$ cat config.mk
export PLATFORM = asap7
export DESIGN_NAME = spw_tcr_pkt_mux
export DESIGN_NICKNAME = d
export VERILOG_FILES = /design/src/rtl/spw_tcr_pkg.sv /design/src/rtl/spw_tcr_ch_fifo.sv /design/src/rtl/spw_tcr_pkt_mux.sv
export SDC_FILE = /design/constraint.sdc
export NUM_CORES = 1
export LEC_CHECK = 0
export BUFFER_PORTS_ARGS = -buffer_cell BUFx2_ASAP7_75t_R
export CAP_MARGIN = 20
export CORE_MARGIN = 1.5
export CORE_UTILIZATION = 25
export CORNER = TC
export CTS_CLUSTER_SIZE = 16
export DETAILED_ROUTE_END_ITERATION = 10
export PLACE_DENSITY = 0.46
export SYNTH_ARGS = -nofsm -noshare
export SYNTH_HDL_FRONTEND = slang
export SYNTH_SLANG_ARGS = --single-unit
export TNS_END_PERCENT = 5
$ cat constraint.sdc
# times in ps, capacitances in fF
create_clock -name CLOCK -period 450 [get_ports CLOCK]
set_clock_uncertainty 5 [all_clocks]
set_input_delay 67.5 -clock CLOCK [delete_from_list [all_inputs] [get_ports CLOCK]]
set_output_delay 67.5 -clock CLOCK [all_outputs]
set_load 1 [all_outputs]
$ cat src/rtl/spw_tcr_pkg.sv
// Shared definitions for the SpwTCR host-side TX packet multiplexer.
//   - spw_nchar_t : 9-bit N-Char, bit 8 set marks a control character
//   - SPW_EOP / SPW_EEP : end-of-packet and error-end-of-packet codes
//   - IDLE / FWD / DRAIN : multiplexer FSM state encodings
package spw_tcr_pkg;

  typedef logic [8:0] spw_nchar_t;

  localparam spw_nchar_t SPW_EOP = 9'h100;
  localparam spw_nchar_t SPW_EEP = 9'h101;

  typedef logic [1:0] mux_state_t;

  localparam mux_state_t IDLE  = 2'd0;
  localparam mux_state_t FWD   = 2'd1;
  localparam mux_state_t DRAIN = 2'd2;

endpackage

$ cat src/rtl/spw_tcr_ch_fifo.sv
// Per-channel first-word-fall-through FIFO of 9-bit N-Chars.
// Ports:
//   clk, rst        : clock and asynchronous active-high reset
//   wr_en, wr_data  : write strobe and N-Char; writes while full are dropped
//   rd_en, rd_data  : pop strobe and head word (valid whenever !empty)
//   full, empty     : occupancy flags
module spw_tcr_ch_fifo
  import spw_tcr_pkg::*;
#(
  parameter int unsigned DEPTH = 16
) (
  input  logic       clk,
  input  logic       rst,
  input  logic       wr_en,
  input  spw_nchar_t wr_data,
  input  logic       rd_en,
  output spw_nchar_t rd_data,
  output logic       full,
  output logic       empty
);

  localparam int unsigned PtrW = $clog2(DEPTH);

  spw_nchar_t      mem_q [DEPTH];
  logic [PtrW-1:0] wr_ptr_q, rd_ptr_q;
  logic [PtrW:0]   count_q;
  logic            do_wr, do_rd;

  assign full    = (count_q == (PtrW + 1)'(DEPTH));
  assign empty   = (count_q == '0);
  // A write while full is dropped even if a pop frees a slot this cycle.
  assign do_wr   = wr_en && !full;
  assign do_rd   = rd_en && !empty;
  assign rd_data = mem_q[rd_ptr_q];

  always_ff @(posedge clk or posedge rst) begin
    if (rst) begin
      wr_ptr_q <= '0;
      rd_ptr_q <= '0;
      count_q  <= '0;
    end else begin
      // DEPTH is a power of two, so natural pointer overflow is the wrap.
      if (do_wr) wr_ptr_q <= wr_ptr_q + PtrW'(1);
      if (do_rd) rd_ptr_q <= rd_ptr_q + PtrW'(1);
      unique case ({do_wr, do_rd})
        2'b10:   count_q <= count_q + (PtrW + 1)'(1);
        2'b01:   count_q <= count_q - (PtrW + 1)'(1);
        default: count_q <= count_q;
      endcase
    end
  end

  always_ff @(posedge clk) begin
    if (do_wr) mem_q[wr_ptr_q] <= wr_data;
  end

endmodule

$ cat src/rtl/spw_tcr_pkt_mux.sv
// N-channel packet-aware TX multiplexer in front of the SpwTCR codec.
// Each channel owns a FWFT FIFO; a round-robin arbiter grants one channel and
// forwards its whole packet (through EOP/EEP) before re-arbitrating.
// Optional feature macro: SPW_PKT_MUX_TIMEOUT_EN (stall timeout, EEP insert,
// drain of the aborted packet remainder).
// Ports:
//   CLOCK, RESET        : clock and asynchronous active-high reset
//   CH_DATA_I, CH_WR    : per-channel N-Char (channel k at [9k+8:9k]) and strobe
//   CH_FULL, CH_EMPTY   : per-channel FIFO flags
//   DATA_O, WR_DATA_O   : N-Char and write strobe to codec
//   TX_FULL_I           : codec back-pressure
//   GRANT_O             : one-hot current grant, 0 when idle
//   CH_ABORT_O          : one-cycle abort pulse per channel (0 without option)
module spw_tcr_pkt_mux
  import spw_tcr_pkg::*;
#(
  parameter int unsigned N_CH    = 4,
  parameter int unsigned DEPTH   = 16,
  parameter int unsigned TIMEOUT = 1024
) (
  input  logic              CLOCK,
  input  logic              RESET,
  input  logic [N_CH*9-1:0] CH_DATA_I,
  input  logic [N_CH-1:0]   CH_WR,
  output logic [N_CH-1:0]   CH_FULL,
  output logic [N_CH-1:0]   CH_EMPTY,
  output logic [8:0]        DATA_O,
  output logic              WR_DATA_O,
  input  logic              TX_FULL_I,
  output logic [N_CH-1:0]   GRANT_O,
  output logic [N_CH-1:0]   CH_ABORT_O
);

  localparam int unsigned IdxW = $clog2(N_CH);

  if (N_CH < 2 || N_CH > 8 || DEPTH < 2 || (DEPTH & (DEPTH - 1)) != 0 || TIMEOUT < 1)
  begin : g_bad_param
    $error("spw_tcr_pkt_mux: illegal parameter set");
  end

  mux_state_t      state_q, state_d;
  logic [IdxW-1:0] gnt_q, gnt_d;
  logic [IdxW-1:0] last_q, last_d;
  spw_nchar_t      data_q, data_out;
  logic            wr_out;

  spw_nchar_t      fifo_dout [N_CH];
  logic [N_CH-1:0] fifo_full, fifo_empty, fifo_pop;
  spw_nchar_t      head;
  logic            head_empty;

  for (genvar k = 0; k < N_CH; k++) begin : g_ch
    spw_tcr_ch_fifo #(
      .DEPTH (DEPTH)
    ) u_fifo (
      .clk     (CLOCK),
      .rst     (RESET),
      .wr_en   (CH_WR[k]),
      .wr_data (CH_DATA_I[9*k +: 9]),
      .rd_en   (fifo_pop[k]),
      .rd_data (fifo_dout[k]),
      .full    (fifo_full[k]),
      .empty   (fifo_empty[k])
    );
  end

  assign CH_FULL    = fifo_full;
  assign CH_EMPTY   = fifo_empty;
  assign head       = fifo_dout[gnt_q];
  assign head_empty = fifo_empty[gnt_q];

  // Round-robin search starting one past the last channel served.
  logic            pick_vld;
  logic [IdxW-1:0] pick_idx;
  int unsigned     cand;
  logic [IdxW-1:0] cand_idx;

  always_comb begin
    pick_vld = 1'b0;
    pick_idx = '0;
    cand     = 0;
    cand_idx = '0;
    for (int unsigned i = 1; i <= N_CH; i++) begin
      cand     = (32'(last_q) + i) % N_CH;
      cand_idx = IdxW'(cand);
      if (!pick_vld && !fifo_empty[cand_idx]) begin
        pick_vld = 1'b1;
        pick_idx = cand_idx;
      end
    end
  end

`ifdef SPW_PKT_MUX_TIMEOUT_EN
  localparam int unsigned StallW = $clog2(TIMEOUT + 1);

  logic [StallW-1:0] stall_q, stall_d;
  logic [N_CH-1:0]   abort;
`endif

  always_comb begin
    state_d  = state_q;
    gnt_d    = gnt_q;
    last_d   = last_q;
    wr_out   = 1'b0;
    data_out = data_q;
    fifo_pop = '0;
`ifdef SPW_PKT_MUX_TIMEOUT_EN
    stall_d  = stall_q;
    abort    = '0;
`endif
    case (state_q)
      IDLE: begin
        // Grant cycle only; data starts moving the cycle after.
        if (pick_vld) begin
          gnt_d   = pick_idx;
          state_d = FWD;
        end
`ifdef SPW_PKT_MUX_TIMEOUT_EN
        stall_d = '0;
`endif
      end
      FWD: begin
        data_out = head;
        if (!head_empty && !TX_FULL_I) begin
          wr_out          = 1'b1;
          fifo_pop[gnt_q] = 1'b1;
          if (head[8]) begin
            last_d  = gnt_q;
            state_d = IDLE;
          end
        end
`ifdef SPW_PKT_MUX_TIMEOUT_EN
        if (stall_q == StallW'(TIMEOUT)) begin
          // Terminate the stalled packet with EEP as soon as the codec accepts.
          data_out     = SPW_EEP;
          wr_out       = !TX_FULL_I;
          fifo_pop     = '0;
          abort[gnt_q] = !TX_FULL_I;
          last_d       = last_q;
          state_d      = TX_FULL_I ? FWD : DRAIN;
        end else if (wr_out) begin
          stall_d = '0;
        end else if (head_empty && !TX_FULL_I) begin
          stall_d = stall_q + StallW'(1);
        end
`endif
      end
`ifdef SPW_PKT_MUX_TIMEOUT_EN
      DRAIN: begin
        // Discard the rest of the aborted packet; the grant stays held.
        if (!head_empty) begin
          fifo_pop[gnt_q] = 1'b1;
          if (head[8]) begin
            last_d  = gnt_q;
            state_d = IDLE;
          end
        end
      end
`endif
      default: state_d = IDLE;
    endcase
  end

  always_ff @(posedge CLOCK or posedge RESET) begin
    if (RESET) begin
      state_q <= IDLE;
      gnt_q   <= '0;
      last_q  <= IdxW'(N_CH - 1);
      data_q  <= '0;
    end else begin
      state_q <= state_d;
      gnt_q   <= gnt_d;
      last_q  <= last_d;
      data_q  <= data_out;
    end
  end

`ifdef SPW_PKT_MUX_TIMEOUT_EN
  always_ff @(posedge CLOCK or posedge RESET) begin
    if (RESET) begin
      stall_q <= '0;
    end else begin
      stall_q <= stall_d;
    end
  end

  assign CH_ABORT_O = abort;
`else
  assign CH_ABORT_O = '0;
`endif

  always_comb begin
    GRANT_O = '0;
    if (state_q != IDLE) GRANT_O[gnt_q] = 1'b1;
  end

  assign DATA_O    = data_out;
  assign WR_DATA_O = wr_out;

endmodule

==> Word level (Yosys, flattened, before mapping) <==
Memories as Yosys holds them, arrays and structs flattened.
Cells that the tools add are included.
{ "totals": {"reg_bits": 67, "latch_bits": 0, "mem_bits_rw": 576, "rom_bits": 0, "out_inout_bits": 26, "elab_cells": 150, "n_memories": 4} }
{ "classes": {"addsub": 20, "n_mul": 0, "div_mod_pow": 0, "magnitude_cmp": 7, "eq_ne": 16, "shifts": 0, "muxes": 45, "bitwise": 1, "n_reduce_logical": 41} }
{ "memory_table": {"columns": ["name", "words", "word_bits", "rd", "rd_ports_with_merged_regs", "wr", "line_no", "rtl"], "rows": [
  ["g_ch[0].u_fifo.mem_q", 16, 9, 1, 0, 1, "spw_tcr_ch_fifo.sv:24", "spw_nchar_t mem_q [DEPTH];"],
  ["g_ch[1].u_fifo.mem_q", 16, 9, 1, 0, 1, "spw_tcr_ch_fifo.sv:24", null],
  ["g_ch[2].u_fifo.mem_q", 16, 9, 1, 0, 1, "spw_tcr_ch_fifo.sv:24", null],
  ["g_ch[3].u_fifo.mem_q", 16, 9, 1, 0, 1, "spw_tcr_ch_fifo.sv:24", null]
]} }
{ "ops": {"columns": ["operator", "n"], "rows": [
  ["$pmux W5 S2", 4],
  ["$add A4 B1 Y4 const B", 8],
  ["$mux W9", 3],
  ["$add A5 B1 Y5 const B", 4],
  ["$eq A5 B5 Y1 const B", 4],
  ["$logic_not A5 Y1", 4],
  ["$mux W1", 20],
  ["$sub A5 B1 Y5 const B", 4],
  ["$bmux W9 S2", 1],
  ["$logic_not A1 Y1", 15],
  ["$lt A2 B3 Y1 const B", 5],
  ["$mux W2", 7],
  ["$logic_and A1 B1 Y1", 13],
  ["$mux W4", 3],
  ["$bmux W1 S2", 5],
  ["$eq A2 B1 Y1 const B", 5],
  ["$reduce_bool A2 Y1", 5],
  ["$eq A2 B2 Y1 const B", 4],
  ["$ne A2 B2 Y1 const B", 3],
  ["$reduce_and A3 Y1", 2],
  ["$add A2 B1 Y2 const B", 2],
  ["$add A2 B2 Y2 const B", 2],
  ["$pmux W2 S2", 1],
  ["$ge A3 B3 Y1 const B", 1],
  ["5 further kinds", 5]
]} }

==> Longest topological paths before layout <==
{ "depth": {"word_depth": 14, "ltp_mapped": 10, "mapped_depth_nobuf": 9} }

==> By module <==
Synthesis repeated with hierarchy kept, for this count alone.
{ "unflattened": {"hier_cells": 3843, "area_unflattened_um2": 461.282} }
{ "by_module_without_submodules": {"columns": ["module", "n_inst", "cells_per_inst", "area_per_inst_um2", "seq_area_each_um2"], "rows": [
  ["spw_tcr_ch_fifo at g_ch[1].u_fifo ...", 3, 929, 111.333, 46.918],
  ["spw_tcr_ch_fifo at g_ch[0].u_fifo", 1, 929, 111.318, 46.918],
  ["spw_tcr_pkt_mux", 1, 127, 15.965, 5.307]
]} }

==> Worst setup path after synthesis <==
No wires, ideal clock.
{ "synth_path": {"path_type": "register -> output", "from": "register g_ch[2].u_fifo.rd_ptr_q[1]", "to": "output port DATA_O[3]", "t_arrival_ps": 309.5, "required_ps": 377.5, "slack_ps": 68.0, "stages_incl_launch_ff": 10, "n_path_buf": 2, "cell_sequence": "DFFASRHQNx1 -> BUFx6f -> BUFx4f -> NAND2x1 -> OA211x2 -> OR3x1 -> AO33x2 -> OR3x1 -> OR3x1 -> OA21x2"} }
{ "synth_via": {"elab_chain_len": 5} }
{ "synth_rtl": {"columns": ["item", "line_no", "rtl"], "rows": [
  ["start, declared", "spw_tcr_ch_fifo.sv:25", "logic [PtrW-1:0] wr_ptr_q, rd_ptr_q;"],
  ["start signal, assigned", "spw_tcr_ch_fifo.sv:44", "if (do_rd) rd_ptr_q <= rd_ptr_q + PtrW'(1);"],
  ["$mem_v2 Z16 W9", null, null],
  ["$bmux W9 S2", "spw_tcr_pkt_mux.sv:69", "assign head = fifo_dout[gnt_q];"],
  ["$mux W9 (implied by the code) (2 in series)", "spw_tcr_pkt_mux.sv:69", null],
  ["$mux W9", "spw_tcr_pkt_mux.sv:111", "case (state_q)"],
  ["end, declared", "spw_tcr_pkt_mux.sv:27", "output logic [8:0] DATA_O,"]
]} }
No other way between the ends. The select of a mux whose other input is x is not followed.

==> Final worst setup path <==
{ "layout_path": {"from": "register g_ch[1].u_fifo.rd_ptr_q[0]", "to": "output port DATA_O[2]"} }
{ "layout_via": {"elab_chain_len": 5} }
{ "layout_rtl": {"columns": ["item", "line_no"], "rows": [
  ["start, declared", "spw_tcr_ch_fifo.sv:25"],
  ["start signal, assigned", "spw_tcr_ch_fifo.sv:44"],
  ["$mem_v2 Z16 W9", null],
  ["$bmux W9 S2", "spw_tcr_pkt_mux.sv:69"],
  ["$mux W9 (implied by the code) (2 in series)", "spw_tcr_pkt_mux.sv:69"],
  ["$mux W9", "spw_tcr_pkt_mux.sv:111"]
]} }
No other way between the ends. The select of a mux whose other input is x is not followed.

==> run summary <==
PLACED DESIGN
-------------------------------------------------------------------------------------------------
I/O Buffers ........................................................................           64
Sum of net half-perimeters after detailed placement ................................      7.28 mm
Routability Congestion .............................................................        0.549

CLOCKING
-------------------------------------------------------------------------------------------------
Clock buffers created by TritonCTS .................................................           46
Clock insertion delay at the later pin of the skew report ..........................       105 ps
Clock sink total ...................................................................          642
Clock input transition at the sequential cells of the worst setup and hold paths ...        15 ps
Buffer depth of the longest clock path .............................................            3
Clock tree from TritonCTS ..........................................................         done
Maximum level of the CTS H-tree ....................................................            2
Clock root buffer .................................................................. BUFx8_ASAP7_75t_R

TIMING
-------------------------------------------------------------------------------------------------
Setup repair after global routing missed its margin ................................          yes
Max Fclk ...........................................................................     1.83 GHz
Relative slew margins ..............................................................        43.5%
Sum of negative setup slack ........................................................      -823 ps
Worst hold slack ...................................................................      8.28 ps
Final Setup Violations .............................................................            9
Slew at the pin closest to its max-slew limit ......................................       181 ps
Final number of hold-violating endpoints ...........................................            0
Crit share post-route ..............................................................         121%
Final max-slew violation count .....................................................            0
Worst-case setup margin in the final layout ........................................     -95.6 ps
Final Critical Period ..............................................................       546 ps

ROUTE
-------------------------------------------------------------------------------------------------
Remaining DRCs .....................................................................            0
Initial detailed-routing violation count ...........................................          661
First-pass detailed-route iteration total ..........................................            5
Via density ........................................................................         7.40
Number of routed nets with antenna violations ......................................            0
WL/cell ............................................................................      2.74 um
Total number of vias ...............................................................        29100
Routed Wire Length .................................................................      10.8 mm

CELLS AND AREA
-------------------------------------------------------------------------------------------------
Fraction of final layout cells sized beyond drive strength 1 .......................        24.5%
Final-layout fill cell count .......................................................         7874
Number of nets in the layout .......................................................         3571
Layout Area Growth over Synthesis ..................................................        6.60%
Diodes inserted ....................................................................            0

MIN PATH
-------------------------------------------------------------------------------------------------
Cells on Worst Hold Path ...........................................................            2
Worst hold-check path type .........................................................    in -> reg

POWER AND IR DROP
-------------------------------------------------------------------------------------------------
Final total power ..................................................................      9.89 mW
Power density cells ................................................................ 20900 mW/mm^2
Static power due to leakage ........................................................       368 nW
Largest voltage drop on the vdd net ................................................      5140 uV

LOGIC SYNTHESIS
-------------------------------------------------------------------------------------------------
Syn_area_per_cell ..................................................................  0.127 sq um
Cells after Synth ..................................................................         3482
Synthesis Warnings .................................................................            1
Flip-flop and latch count after synthesis ..........................................          642
Portion of the post-synthesis area used by sequential elements .....................        43.5%
Cell area after synthesis ..........................................................    444 sq um
Number of distinct library cell variants in the gate-level netlist after synthesis .           37

FLOW RUN
-------------------------------------------------------------------------------------------------
MaxCap Viol Count ..................................................................            0

WORST SETUP PATH
-------------------------------------------------------------------------------------------------
Critical setup path kind ...........................................................   reg -> out
Arrival time reported for the critical path endpoint ...............................       473 ps
Critical path startpoint category ..................................................         flop
Setup crit end kind ................................................................ primary output
Required time at the worst-slack endpoint ..........................................       378 ps
Highest fanout seen on the critical path ...........................................           37
Worst-case reg-to-reg path depth ...................................................            8
Reg-to-reg slack, setup ............................................................        66 ps

GLOBAL ROUTE
-------------------------------------------------------------------------------------------------
Pin count of the biggest net entering global routing ...............................           50
Wire length of the first global-routing pass .......................................      15.8 mm
Number of global-route vias before repair ..........................................        25400
GRT Overall Usage ..................................................................        6.15%
Congestion Overflow GR .............................................................            0

FLOORPLANNING
-------------------------------------------------------------------------------------------------
Total die area ..................................................................... 0.00204 sq mm
Chip Height ........................................................................      45.1 um
Initial core utilization ...........................................................        25.2%
Die X-Extent .......................................................................      45.1 um
Top-level port count ...............................................................           69
Row count ..........................................................................          155
Core region area ................................................................... 0.00176 sq mm

RUN STATUS
-------------------------------------------------------------------------------------------------
Violations in the final reports .................................................... setup timing
Outcome ............................................................................ complete, but fails checks

-- cells in the mapped netlist --
cell | number | share of area (%)
NAND2x1_ASAP7_75t_R | 449 | 8.8
OR3x1_ASAP7_75t_R | 145 | 2.9
AO32x1_ASAP7_75t_R | 5 | 0.13
AO211x2_ASAP7_75t_R | 6 | 0.32
OAI22x1_ASAP7_75t_R | 1 | 0.033
XNOR2x2_ASAP7_75t_R | 40 | 1.4
OAI21x1_ASAP7_75t_R | 9 | 0.24
OR2x2_ASAP7_75t_R | 7 | 0.14
AND2x4_ASAP7_75t_R | 3 | 0.099
OA33x2_ASAP7_75t_R | 1 | 0.033
TIELOx1_ASAP7_75t_R | 1 | 0.0099
DFFHQNx1_ASAP7_75t_R | 576 | 38
INVx1_ASAP7_75t_R | 332 | 3.3
OR4x1_ASAP7_75t_R | 5 | 0.11
AO33x2_ASAP7_75t_R | 40 | 1.3
AO221x1_ASAP7_75t_R | 2 | 0.066
BUFx4f_ASAP7_75t_R | 4 | 0.11
XOR2x2_ASAP7_75t_R | 4 | 0.14
BUFx3_ASAP7_75t_R | 96 | 1.9
DFFASRHQNx1_ASAP7_75t_R | 66 | 5.6
TIEHIx1_ASAP7_75t_R | 1 | 0.0099
NOR2x1_ASAP7_75t_R | 456 | 9.0
OA211x2_ASAP7_75t_R | 270 | 7.1
AOI21x1_ASAP7_75t_R | 3 | 0.079
BUFx12f_ASAP7_75t_R | 2 | 0.12
BUFx2_ASAP7_75t_R | 179 | 2.9
AND5x1_ASAP7_75t_R | 1 | 0.026
AND4x1_ASAP7_75t_R | 8 | 0.18
NOR2x2_ASAP7_75t_R | 4 | 0.13
INVx2_ASAP7_75t_R | 3 | 0.039
OR5x1_ASAP7_75t_R | 16 | 0.42
AO21x1_ASAP7_75t_R | 464 | 9.1
BUFx6f_ASAP7_75t_R | 7 | 0.23
AND2x2_ASAP7_75t_R | 37 | 0.73
AND3x1_ASAP7_75t_R | 72 | 1.4
OA21x2_ASAP7_75t_R | 163 | 3.7
FAx1_ASAP7_75t_R | 4 | 0.18
-- report_power, final --
group	switching [mW]	leakage [nW]	internal (mW)
logic	2.00	199	2.47
registers	0.729	144	3.32
clock network	0.635	24.9	0.729
-- area by class of cell --
class / count / area (sq um) / area share, %
tie: 70 / 3.06 / 0.647
timing repair buffer: 214 / 21.5 / 4.54
inverter: 335 / 14.8 / 3.12
clock buffer: 67 / 15.8 / 3.35
tap: 388 / 11.3 / 2.39
sequential: 642 / 193 / 40.8
multi-input combinational: 2215 / 213 / 45.0
clock inverter: 3 / 0.904 / 0.191
-- flip-flops by register name, summed over array words and instances, names as in the netlist --
name and cells:
data_q 9, g_ch.u_fifo.count_q 20, g_ch.u_fifo.rd_ptr_q 16, g_ch.u_fifo.mem_q 576
last_q 2, g_ch.u_fifo.wr_ptr_q 16, gnt_q 2, state_q 1
-- path summary, 6_finish.rpt --
kind	endpoint	start
setup reg to reg	g_ch[0].u_fifo.count_q[4]	g_ch[0].u_fifo.count_q[2]
max in group asynchronous	data_q[0]	RESET
setup / recovery	DATA_O[2]	g_ch[1].u_fifo.rd_ptr_q[0]
hold reg to reg	g_ch[2].u_fifo.mem_q[14][3]	g_ch[2].u_fifo.mem_q[14][3]
min in group asynchronous	g_ch[2].u_fifo.wr_ptr_q[0]	RESET
hold / removal	g_ch[2].u_fifo.mem_q[1][3]	CH_DATA_I[21]
-- cells in the final DEF, fill, tap and decap left out, types with 7 or more instances in the layout --
master                   count
OR2x2_ASAP7_75t_R            7
OAI21x1_ASAP7_75t_R          9
XNOR2x2_ASAP7_75t_R         40
DFFHQNx1_ASAP7_75t_R       576
BUFx16f_ASAP7_75t_R         42
AND4x1_ASAP7_75t_R           8
AND3x1_ASAP7_75t_R          72
INVx1_ASAP7_75t_R          329
DFFASRHQNx1_ASAP7_75t_R     66
BUFx3_ASAP7_75t_R           92
BUFx12f_ASAP7_75t_R         10
BUFx6f_ASAP7_75t_R          29
NAND2x1_ASAP7_75t_R        447
BUFx2_ASAP7_75t_R           94
NOR2x1_ASAP7_75t_R         455
OR3x1_ASAP7_75t_R          145
AO33x2_ASAP7_75t_R          40
TIEHIx1_ASAP7_75t_R         66
AO21x1_ASAP7_75t_R         464
OA21x2_ASAP7_75t_R         163
AND2x2_ASAP7_75t_R          37
OA211x2_ASAP7_75t_R        270
OR5x1_ASAP7_75t_R           16
-- worst max-delay path, stage by stage (launching register included) --
cell and delay (ps):
DFFASRHQNx1_ASAP7_75t_R 77, BUFx6f_ASAP7_75t_R 38, OA211x2_ASAP7_75t_R 56, OR3x1_ASAP7_75t_R 36
AO33x2_ASAP7_75t_R 47, OR5x1_ASAP7_75t_R 55, OA21x2_ASAP7_75t_R 24, BUFx2_ASAP7_75t_R 20
-- per-stage QoR --
| step | util (%) | setup slack [ps] | std cells | area [sq um] |
|---|---|---|---|---|
| floorplan | - | 68.0 | 3550 | 447 |
| global placement | 25.7 | 13.1 | 3838 | 453 |
| detailed placement | 25.7 | 9.59 | 3838 | 453 |
| CTS | 26.8 | -102 | 3934 | 473 |
| global route | 26.8 | -119 | 3934 | 473 |
| finish | 26.8 | -95.6 | 3934 | 473 |
-- cells by family after synthesis --
family                   synth area share [%]
flip-flops                               43.5
AND/OR/NAND/NOR                          24.0
other                                  0.0197
AO/OA/AOI/OAI                            22.2
buffers and inverters                    8.59
adder cells (fa/ha/maj)                 0.184
XOR/XNOR                                 1.59
-- repair_timing --
action | 4_1_cts | 5_1_grt
resized for setup | 29 | 1
hold endpoints to repair | 110 | 0
setup buffers | 6 | 0
setup endpoints to repair | 10 | 10
gates cloned | 5 | 0
hold buffers | 15 | 0
pin swaps | 23 | 3
-- routing by layer --
metal	global-route usage (%)	wire length (um)	share of wire, %	vias to the layer above
M1	-	-	-	11500
M2	16.1	5120	48	16600
M3	11.8	4900	45	888
M4	1.14	534	5.0	126
M5	0.972	218	2.0	0
M6	0	0	0	0
M7	0	0	0	-
No activity file was read; power rests on OpenSTA's default activity.
